$ cat src/rtl/store.sv
// Hart store unit: SW as a single write, SB/SH as read-modify-write of the aligned word.
// Define STORE_RMW_EN to support SB/SH; without it only aligned SW is legal.
module store (
    input  logic        clock,
    input  logic        clear_n,
    input  logic        enable_i,
    input  logic [2:0]  funct3_i,
    input  logic [31:0] destination_i,
    input  logic [31:0] value_i,
    output logic        finished_o,
    output logic        error_o,
    input  logic        hart_to_memory_controller_ready_i,
    output logic        hart_to_memory_controller_valid_o,
    output logic [31:0] hart_to_memory_controller_address_o,
    output logic        hart_to_memory_controller_write_o,
    output logic [31:0] hart_to_memory_controller_write_data_o,
    input  logic        memory_controller_to_hart_valid_i,
    input  logic        memory_controller_to_hart_error_i,
    input  logic [31:0] memory_controller_to_hart_read_data_i,
    output logic        memory_controller_to_hart_ready_o
);

    typedef enum logic [2:0] {StIdle, StReadReq, StReadWait, StWriteReq, StWriteWait} state_e;

    state_e      state_q;
    logic        valid_q, write_q;
    logic [31:0] address_q, write_data_q;
    logic        illegal;

`ifdef STORE_RMW_EN
    logic [1:0]  offset_q;
    logic        half_q;
    logic [15:0] lane_q;
    logic [31:0] merged;

    // Byte offset 0 is the most significant lane, matching the load unit.
    always_comb begin
        merged = memory_controller_to_hart_read_data_i;
        if (half_q) begin
            if (offset_q[1]) merged[15:0] = lane_q;
            else             merged[31:16] = lane_q;
        end else begin
            case (offset_q)
                2'd0:    merged[31:24] = lane_q[7:0];
                2'd1:    merged[23:16] = lane_q[7:0];
                2'd2:    merged[15:8]  = lane_q[7:0];
                default: merged[7:0]   = lane_q[7:0];
            endcase
        end
    end

    assign illegal = (funct3_i > 3'd2) ||
                     (funct3_i == 3'd1 && destination_i[0]) ||
                     (funct3_i == 3'd2 && destination_i[1:0] != 2'b00);
`else
    logic unused_read_data;
    assign unused_read_data = ^memory_controller_to_hart_read_data_i;
    assign illegal = (funct3_i != 3'd2) || (destination_i[1:0] != 2'b00);
`endif

    always_ff @(posedge clock or negedge clear_n) begin
        if (!clear_n) begin
            state_q      <= StIdle;
            valid_q      <= 1'b0;
            write_q      <= 1'b0;
            address_q    <= 32'd0;
            write_data_q <= 32'd0;
`ifdef STORE_RMW_EN
            offset_q     <= 2'd0;
            half_q       <= 1'b0;
            lane_q       <= 16'd0;
`endif
        end else begin
            case (state_q)
                StIdle: begin
                    if (enable_i && !illegal) begin
                        valid_q   <= 1'b1;
                        address_q <= {destination_i[31:2], 2'b00};
`ifdef STORE_RMW_EN
                        offset_q  <= destination_i[1:0];
                        half_q    <= funct3_i[0];
                        lane_q    <= value_i[15:0];
                        if (funct3_i != 3'd2) begin
                            write_q      <= 1'b0;
                            write_data_q <= 32'd0;
                            state_q      <= StReadReq;
                        end else
`endif
                        begin
                            write_q      <= 1'b1;
                            write_data_q <= value_i;
                            state_q      <= StWriteReq;
                        end
                    end
                end
`ifdef STORE_RMW_EN
                StReadReq: begin
                    if (hart_to_memory_controller_ready_i) begin
                        valid_q <= 1'b0;
                        state_q <= StReadWait;
                    end
                end
                StReadWait: begin
                    if (memory_controller_to_hart_valid_i) begin
                        if (memory_controller_to_hart_error_i) begin
                            state_q <= StIdle;
                        end else begin
                            valid_q      <= 1'b1;
                            write_q      <= 1'b1;
                            write_data_q <= merged;
                            state_q      <= StWriteReq;
                        end
                    end
                end
`endif
                StWriteReq: begin
                    if (hart_to_memory_controller_ready_i) begin
                        valid_q <= 1'b0;
                        state_q <= StWriteWait;
                    end
                end
                StWriteWait: begin
                    if (memory_controller_to_hart_valid_i) state_q <= StIdle;
                end
                default: state_q <= StIdle;
            endcase
        end
    end

    always_comb begin
        finished_o = 1'b0;
        error_o    = 1'b0;
        case (state_q)
            StIdle: begin
                finished_o = enable_i && illegal;
                error_o    = enable_i && illegal;
            end
            StReadWait: begin
                finished_o = memory_controller_to_hart_valid_i && memory_controller_to_hart_error_i;
                error_o    = memory_controller_to_hart_valid_i && memory_controller_to_hart_error_i;
            end
            StWriteWait: begin
                finished_o = memory_controller_to_hart_valid_i;
                error_o    = memory_controller_to_hart_valid_i && memory_controller_to_hart_error_i;
            end
            default: ;
        endcase
    end

    assign hart_to_memory_controller_valid_o      = valid_q;
    assign hart_to_memory_controller_address_o    = address_q;
    assign hart_to_memory_controller_write_o      = write_q;
    assign hart_to_memory_controller_write_data_o = write_data_q;
    assign memory_controller_to_hart_ready_o      = 1'b1;

endmodule

$ cat config.mk
export PLATFORM = ihp-sg13g2
export DESIGN_NAME = store
export DESIGN_NICKNAME = d
export VERILOG_FILES = /design/src/rtl/store.sv
export SDC_FILE = /design/constraint.sdc
export NUM_CORES = 1
export LEC_CHECK = 0
export BUFFER_PORTS_ARGS = -buffer_cell sg13g2_buf_2
export CORE_ASPECT_RATIO = 0.8
export CORE_UTILIZATION = 49
export CTS_BUF_LIST = sg13g2_buf_8
export CTS_CLUSTER_DIAMETER = 50
export DETAILED_ROUTE_END_ITERATION = 10
export GPL_ROUTABILITY_DRIVEN = 1
export PLACE_DENSITY = 0.95
export SLEW_MARGIN = 20
export SYNTH_ARGS = -nofsm -noshare
export SYNTH_HDL_FRONTEND = slang
export SYNTH_SLANG_ARGS = --single-unit
$ cat constraint.sdc
create_clock -name clock -period 2.3 [get_ports clock]
set_input_delay 0.23 -clock clock [delete_from_list [all_inputs] [get_ports clock]]
set_output_delay 0.23 -clock clock [all_outputs]
set_load 0.005 [all_outputs]
==> impl_metrics.toml, run 1 <==
[timing]
fmax_mhz = 761
setup_ws_ns = 0.986
hold_violations = 0
skew_ns = 0.00222
worst_pin_slew_ns = 0.231
period_share_pct = 57.1
slew_violations = 0
fin_crit_ns = 1.31
setup_viol = 0
setup_tns_ns = 0
drv_fanout = 1
rsz0062_at_grt = "no"
whs_ns = 0.169
relSlewSlack_pct = 90.8

[global_routing]
grt_max_degree = 17
antenna_found_initial = 0
overflow = 0
grt_pass1_vias = 2046
grt_pass1_wl_mm = 15.2
grt_usage_pct = 8.15

[pwr]
p_per_area_nw_per_um2 = 488
power_leakage_nw = 214
p_total_mw = 3.14
ir_worst_vdd_v = 0.00492

[status]
violations = "max-fanout violations"
outcome = "finished, violations left"

[yosys]
synth_top_area_share_pct = 69.3
ys_ff_latch = 66
yosysWarningCount = 1
ys_seq_area_share_pct = 69.3
post-synth-top-area-cell = "dfrbpq_1"
ys_top_cells_by_area = "dfrbpq_1 69%, mux2_1 24%, buf_4 1.6%"
netlist_area_sq_um = 4660
syn_area_per_cell_sq_um = 29.3
yosysUniqueCellTypes = 18
synth_cells = 159

[floorplanning]
die_width_um = 144
core_area_sq_um = 9020
ios = 174
initial_utilization_pct = 51.7
dieArea_sq_um = 17600
std_cell_rows = 22
die-height_um = 122
taps = 0

[critical_path]
worst_path_max_delay_cell = "buf_1"
critPathArrivalTime_ns = 1.42
worstSetupStartpointType = "flip-flop"
required_ns = 2.40
max_stage_delay_ns = 0.23
path_class = "flip-flop to flip-flop"
cp_common_cell = "buf_1"
r2r_setup_slack_ns = 0.99
worstSetupEndpointType = "flip-flop"
cp_top_family = "buffers and inverters"
worstPathCellList = "nor2b_1, nand4_1, buf_1, buf_1, buf_1, mux2_1"
crit_buf_inv = 3
worst-path-max-fanout = 8

[clocking]
hold_buffers = 0
cts_setup_buffers = 0
clkLatencyLatePin_ns = 0.22
cts-root-buf = "buf_8"
cts.htree.levels = 4
cts_tree = "done"
cts_buffers = 17
clk_pin_slew_ns = 0.03
cts.sinks = 66
cts_resized = 0
clock_path_buffers = 2

[final_layout]
nets = 432
area_growth_pct = 38.1
num_antenna_cells = 0
most-common-layout-cells = "140 x buf_2, 66 x dfrbpq_1, 62 x mux2_1, 18 x buf_1, 17 x buf_8"
fin_cells = 339
final_util_pct = 71.4
final_common_cell = "buf_2"
fin_area_sq_um = 6440
drive_above_1_share_pct = 46.6

[route]
drcViolationCount = 0
drt_iter0_markers = 50
drt_first_pass_iters = 4
wl_mm = 10.2
postRouteAntennaNets = 0
vias_per_cell = 5.22
vias = 1771
wl_per_cell_um = 30.1

[place]
place_area_sq_um = 5960
gp_congestion = 0.565
dpl.cell_count = 308
portBuffers = 138
dp_hpwl_mm = 8.12
dp_slack_ns = 0.821

[min_path]
hp-class = "input port to flip-flop"

[job]
maxCapViolations = 0
metal layers:
layer   up-vias  track usage (%)  wire length, um
Metal3       19             12.5             4360
Metal4        0            0.167              125
Metal2      794             21.3             5710
Metal5        -                0                0
Metal1      958                -                -
where the power goes:
part | switching (mW) | internal [mW]
Combinational | 0.127 | 0.235
Sequential | 0.0714 | 1.83
Clock | 0.319 | 0.555
synthesized netlist by cell type:
| cell type | n |
|---|---|
| a21o_1 | 1 |
| a22oi_1 | 1 |
| and2_1 | 1 |
| buf_1 | 4 |
| buf_2 | 1 |
| buf_4 | 5 |
| dfrbpq_1 | 66 |
| inv_1 | 2 |
| mux2_1 | 62 |
| nand2_1 | 3 |
| nand2b_1 | 2 |
| nand3_1 | 1 |
| nand4_1 | 1 |
| nor2b_1 | 4 |
| nor4_2 | 1 |
| o21ai_1 | 2 |
| tiehi | 1 |
| tielo | 1 |
final cells by class:
cell class | count | area [sq um]
Sequential cell | 66 | 3230
Fill cell | 398 | 2580
Timing Repair Buffer | 158 | 1400
Multi-Input combinational cell | 79 | 1290
Clock buffer | 17 | 401
Clock inverter | 14 | 76.2
Tie cell | 3 | 21.8
Inverter | 2 | 10.9
cells by family (layout without fill, tap and decap cells):
group | after synthesis | in the layout | share of synthesized area (%)
multiplexers | 62 | 62 | 24.1
buffers and inverters | 12 | 191 | 2.61
AO/OA/AOI/OAI | 4 | 4 | 0.894
flip-flops | 66 | 66 | 69.3
AND/OR/NAND/NOR | 13 | 13 | 2.72
other | 2 | 3 | 0.311
state kept, by name, summed over array words and instances, names as in the netlist:
signal	count
hart_to_memory_controller_address_o	30
hart_to_memory_controller_write_o	1
hart_to_memory_controller_valid_o	1
state_q	2
hart_to_memory_controller_write_data_o	32
worst paths after layout:
kind / from / end / depth (start not counted)
setup reg to reg: state_q[2] / hart_to_memory_controller_write_data_o[16] / 6
min in group asynchronous: clear_n / hart_to_memory_controller_address_o[31] / 1
hold / removal: hart_to_memory_controller_ready_i / hart_to_memory_controller_valid_o / 2
max in group asynchronous: clear_n / hart_to_memory_controller_address_o[27] / 4
setup / recovery: state_q[2] / hart_to_memory_controller_write_data_o[16] / 6
hold reg to reg: hart_to_memory_controller_write_o / hart_to_memory_controller_write_o / 1
Note: power is estimated with default switching activity, not from simulation.
==> inputs of run 2 (changes only) <==
CORE_UTILIZATION = 41   (was 49)
PLACE_DENSITY = 0.9   (was 0.95)
clock period = 1.1 ns   (was 2.3 ns; I/O delays follow)
==> run 2 against run 1 <==
  * The flow still finishes with violations (max-fanout violations)
  * Final cell count is 1.8% higher
  * Total power is 110% higher
  * Worst setup slack worse by 0.90 ns
  * Critical path depth is 1 lower
  * Register-to-register slack worse by 0.90 ns
  * Sequential power is 110% higher
  * First-iteration DRC count is 140% higher
  * Core utilization is 10 points lower
  * Die area is 14% higher
  * Clock power is 110% higher
  * Sequential cell count stayed put
==> impl_metrics.toml, run 2 (synthesis gave the netlist of run 1 again) <==
[status]
outcome = "finished, violations left"
violations = "max-fanout violations"

[final_layout]
final_common_cell = "buf_2"
fin_cells = 345
drive_above_1_share_pct = 48.4
nets = 438
most-common-layout-cells = "143 x buf_2, 66 x dfrbpq_1, 62 x mux2_1, 20 x buf_8, 16 x inv_1"
final_util_pct = 61.0
num_antenna_cells = 0
num-fill-cells = 536
area_growth_pct = 40.6
largest_register_ffs = 32

[place]
dpl.cell_count = 314
gp_congestion = 0.585
portBuffers = 138
dp_slack_ns = -0.0814
dp_hpwl_mm = 8.58

[floorplanning]
initial_utilization_pct = 43.4
taps = 0
die_width_um = 154
core_area_sq_um = 10800
dieArea_sq_um = 20100
std_cell_rows = 24
die-height_um = 130
ios = 174

[clocking]
cts.sinks = 66
cts-root-buf = "buf_8"
hold_buffers = 0
cts.htree.levels = 4
cts_buffers = 17
cts_setup_buffers = 0
cts_tree = "done"
clock_path_buffers = 2
clk_pin_slew_ns = 0.03
clkLatencyLatePin_ns = 0.22

[critical_path]
worst-path-max-fanout = 6
worstSetupEndpointType = "flip-flop"
path_class = "flip-flop to flip-flop"
required_ns = 1.20
worstSetupStartpointType = "flip-flop"
critPathArrivalTime_ns = 1.12

[route]
vias = 1823
wl_per_cell_um = 30.3
vias_per_cell = 5.28
drt_first_pass_iters = 4
drt_iter0_markers = 119
postRouteAntennaNets = 0
wl_mm = 10.4
drcViolationCount = 0

[pwr]
clkPwrFrac_pct = 28.0
combPwrFrac_pct = 11.7
switching_share_pct = 16.7
power_frac_seq_pct = 60.3
p_sw_mw = 1.10
ir_worst_vdd_v = 0.0147
p_per_area_nw_per_um2 = 1010
internal-power_mw = 5.49
power_leakage_nw = 315

[timing]
period_share_pct = 92.4
fmax_mhz = 984
worst_pin_slew_ns = 0.226
hold_violations = 0
relSlewSlack_pct = 91.0
drv_fanout = 1
setup_viol = 0
rsz0062_at_grt = "no"
setup_ws_ns = 0.0838
skew_ns = 0.00257
slew_violations = 0
fin_crit_ns = 1.02

[min_path]
hp-class = "input port to flip-flop"

[global_routing]
use_metal4_pct = 0.0448
metal3_usage_pct = 12.0
grt_pass1_wl_mm = 15.3
grt-busiest-layer = "Metal2"
overflow = 0
grt_pass1_vias = 2082
grt_max_degree = 17
grt_usage_pct = 7.04
grt_use_metal2_pct = 16.6
antenna_found_initial = 0

[job]
maxCapViolations = 0
[run 2: stage by stage]
stage	TNS, ns	hold WS, ns	total power [mW]	instance area, sq um
CTS	0	0.0357	6.65	6550
global placement	-3.04	0.263	4.75	6070
global route	0	0.0396	6.85	6560
detailed placement	-2.00	0.264	4.79	6070
finish	0	0.0474	6.59	6560
floorplan	0	0.179	4.23	4670
[run 2: final cells by class]
type | count | area, sq um | area share, %
clock buffers | 17 | 401 | 6.12
clock inverters | 14 | 76.2 | 1.16
inverters | 2 | 10.9 | 0.166
multi-input cells | 79 | 1290 | 19.7
flip-flops and latches | 66 | 3230 | 49.3
tie cells | 3 | 21.8 | 0.332
repair buffers | 164 | 1520 | 23.2
[run 2: power by group through the flow]
| stage | combinational, mW | sequential [mW] | clock [mW] |
|---|---|---|---|
| 2_1_floorplan | 0.241 | 3.99 | 0 |
| 3_3_place_gp | 0.764 | 3.99 | 0 |
| 3_5_place_dp | 0.785 | 4.00 | 0 |
| 4_1_cts | 0.790 | 3.98 | 1.88 |
| 5_1_grt | 0.842 | 4.02 | 1.99 |
| 6_report | 0.771 | 3.98 | 1.85 |
[run 2: what timing repair did]
| item | in CTS | in global routing |
|---|---|---|
| resized for setup | 0 | 3 |
| endpoints found under the hold margin | 0 | 0 |
| setup endpoints to repair | 0 | 34 |
[run 2: path summary, 6_finish.rpt]
check | start | endpoint | slack, ns | cells after the start
max in group asynchronous | clear_n | state_q[2] | 0.65 | 3
hold / removal | hart_to_memory_controller_ready_i | hart_to_memory_controller_valid_o | 0.05 | 2
setup reg to reg | state_q[2] | hart_to_memory_controller_write_data_o[16] | 0.08 | 5
setup / recovery | state_q[2] | hart_to_memory_controller_write_data_o[16] | 0.08 | 5
hold reg to reg | hart_to_memory_controller_write_o | hart_to_memory_controller_write_o | 0.29 | 1
min in group asynchronous | clear_n | hart_to_memory_controller_address_o[18] | 0.16 | 2
[run 2: worst max-delay path, stage by stage (launching register included)]
cell	delay, ns
dfrbpq_1	0.19
nor2b_1	0.09
nand4_1	0.15
buf_2	0.15
buf_1	0.15
mux2_1	0.17
[run 2: per-layer routing]
layer | vias to the layer above | routed length (um)
Metal5 | - | 0
Metal4 | 0 | 99
Metal3 | 19 | 4870
Metal2 | 837 | 5480
Metal1 | 967 | -
==> inputs of run 3 (changes only) <==
CORE_MARGIN = 35   (was not set)
==> run 3 against run 2 <==
  * The run still ends with max-fanout violations unresolved
  * Count of clock-buffer cells in the layout is the same
  * Die area grew 56%
  * Global-route usage shrank 1.7 points
  * Wire length grew 21%
  * Critical path depth is the same
  * Clock power is essentially flat
  * Final cell count shrank 0.58%
  * Sequential power is essentially flat
  * Register-to-register slack is essentially flat
  * Worst hold slack lost 0.018 ns
  * Largest cell class unchanged
  * Largest power group unchanged
==> impl_metrics.toml, run 3 (synthesis gave the netlist of run 1 again) <==
[critical_path]
crit_buf_inv = 2
cp_top_family = "buffers and inverters"
worstSetupStartpointType = "flip-flop"
path_class = "flip-flop to flip-flop"
max_stage_delay_ns = 0.19
worst_path_max_delay_cell = "dfrbpq_1"
required_ns = 1.20
critPathArrivalTime_ns = 1.13
worstSetupEndpointType = "flip-flop"
worstPathCellList = "nor2b_1, nand4_1, buf_4, buf_2, mux2_1"
worst-path-max-fanout = 8

[final_layout]
drive_above_1_share_pct = 49.0
largest_register_ffs = 32
final_common_cell = "buf_2"
area_growth_pct = 40.1
fin_area_sq_um = 6530
num_antenna_cells = 0
most-common-layout-cells = "143 x buf_2, 66 x dfrbpq_1, 62 x mux2_1, 18 x buf_8, 16 x inv_1"
nets = 436
final_util_pct = 60.5

[timing]
slew_violations = 0
whs_ns = 0.0295
skew_ns = 0.00232
setup_viol = 0
rsz0062_at_grt = "no"
period_share_pct = 93.4
relSlewSlack_pct = 91.3
drv_fanout = 1
setup_ws_ns = 0.0724
fin_crit_ns = 1.03
setup_tns_ns = 0
hold_violations = 0
worst_pin_slew_ns = 0.218
fmax_mhz = 973

[floorplanning]
initial_utilization_pct = 43.2
std_cell_rows = 24
die_width_um = 189
dieArea_sq_um = 31300
die-height_um = 165
ios = 174
core_area_sq_um = 10800
taps = 0

[route]
postRouteAntennaNets = 0
drt_first_pass_iters = 4
wl_mm = 12.7
drcViolationCount = 0
drt_iter0_markers = 68
vias = 1808
vias_per_cell = 5.27
wl_per_cell_um = 37.0

[clocking]
clk_pin_slew_ns = 0.03
cts_setup_buffers = 0
cts-root-buf = "buf_8"
cts_buffers = 17
hold_buffers = 0
clock_path_buffers = 2
cts.sinks = 66
cts_resized = 0
cts.htree.levels = 4
cts_tree = "done"
clkLatencyLatePin_ns = 0.22

[place]
dp_hpwl_mm = 10.7
dp_slack_ns = 0.00226
gp_congestion = 0.585
place_area_sq_um = 6050
portBuffers = 138

[pwr]
p_per_area_nw_per_um2 = 1010
ir_worst_vdd_v = 0.00695
power_leakage_nw = 319

[global_routing]
grt_usage_pct = 5.37
grt_pass1_vias = 2062
overflow = 0
antenna_found_initial = 0
grt_max_degree = 17
grt_pass1_wl_mm = 17.3

[min_path]
hp-class = "input port to flip-flop"

[status]
violations = "max-fanout violations"
outcome = "finished, violations left"

[job]
maxCapViolations = 0
==> run 3: worst paths after layout <==
path	start	endpoint	slack (ns)	cells after the start
worst max-delay path	state_q[2]	hart_to_memory_controller_write_data_o[31]	0.07	5
worst min-delay path	hart_to_memory_controller_ready_i	hart_to_memory_controller_valid_o	0.03	2
worst max register to register	state_q[2]	hart_to_memory_controller_write_data_o[31]	0.07	5
worst min register to register	hart_to_memory_controller_write_o	hart_to_memory_controller_write_o	0.28	1
max in group asynchronous	clear_n	hart_to_memory_controller_write_data_o[11]	0.68	2
min in group asynchronous	clear_n	hart_to_memory_controller_address_o[23]	0.13	1
==> run 3: power breakdown <==
group          switching, mW  internal, mW
clock                  0.694          1.16
sequential             0.142          3.83
combinational          0.301         0.499
==> run 3: metal layers <==
metal   part of all wire (%)  GRT usage (%)  up-vias  routed length, um
Metal1                     -              -      963                  -
Metal2                    50           12.0      839               6350
Metal3                    50           9.75        6               6310
Metal4                  0.11              0        0                 14
Metal5                     0              0        -                  0
==> run 3: worst register-to-register path, delay by kind of cell (launching register included) <==
kind	cells	stage delay (ns)
flops	1	0.19
buf+inv	2	0.30
mux	1	0.17
simple gates	2	0.24
==> run 3: per-stage QoR <==
stage / total power [mW] / cells
floorplan: 4.23 / 160
global placement: 4.80 / 312
detailed placement: 4.83 / 312
CTS: 6.70 / 343
global route: 6.87 / 343
finish: 6.63 / 343
==> run 3: layout make-up <==
cell class	count	area, sq um
Tie cell	3	21.8
Timing Repair Buffer	162	1500
Fill cell	534	4270
Sequential cell	66	3230
Clock buffer	17	401
Inverter	2	10.9
Multi-Input combinational cell	79	1290
Clock inverter	14	76.2
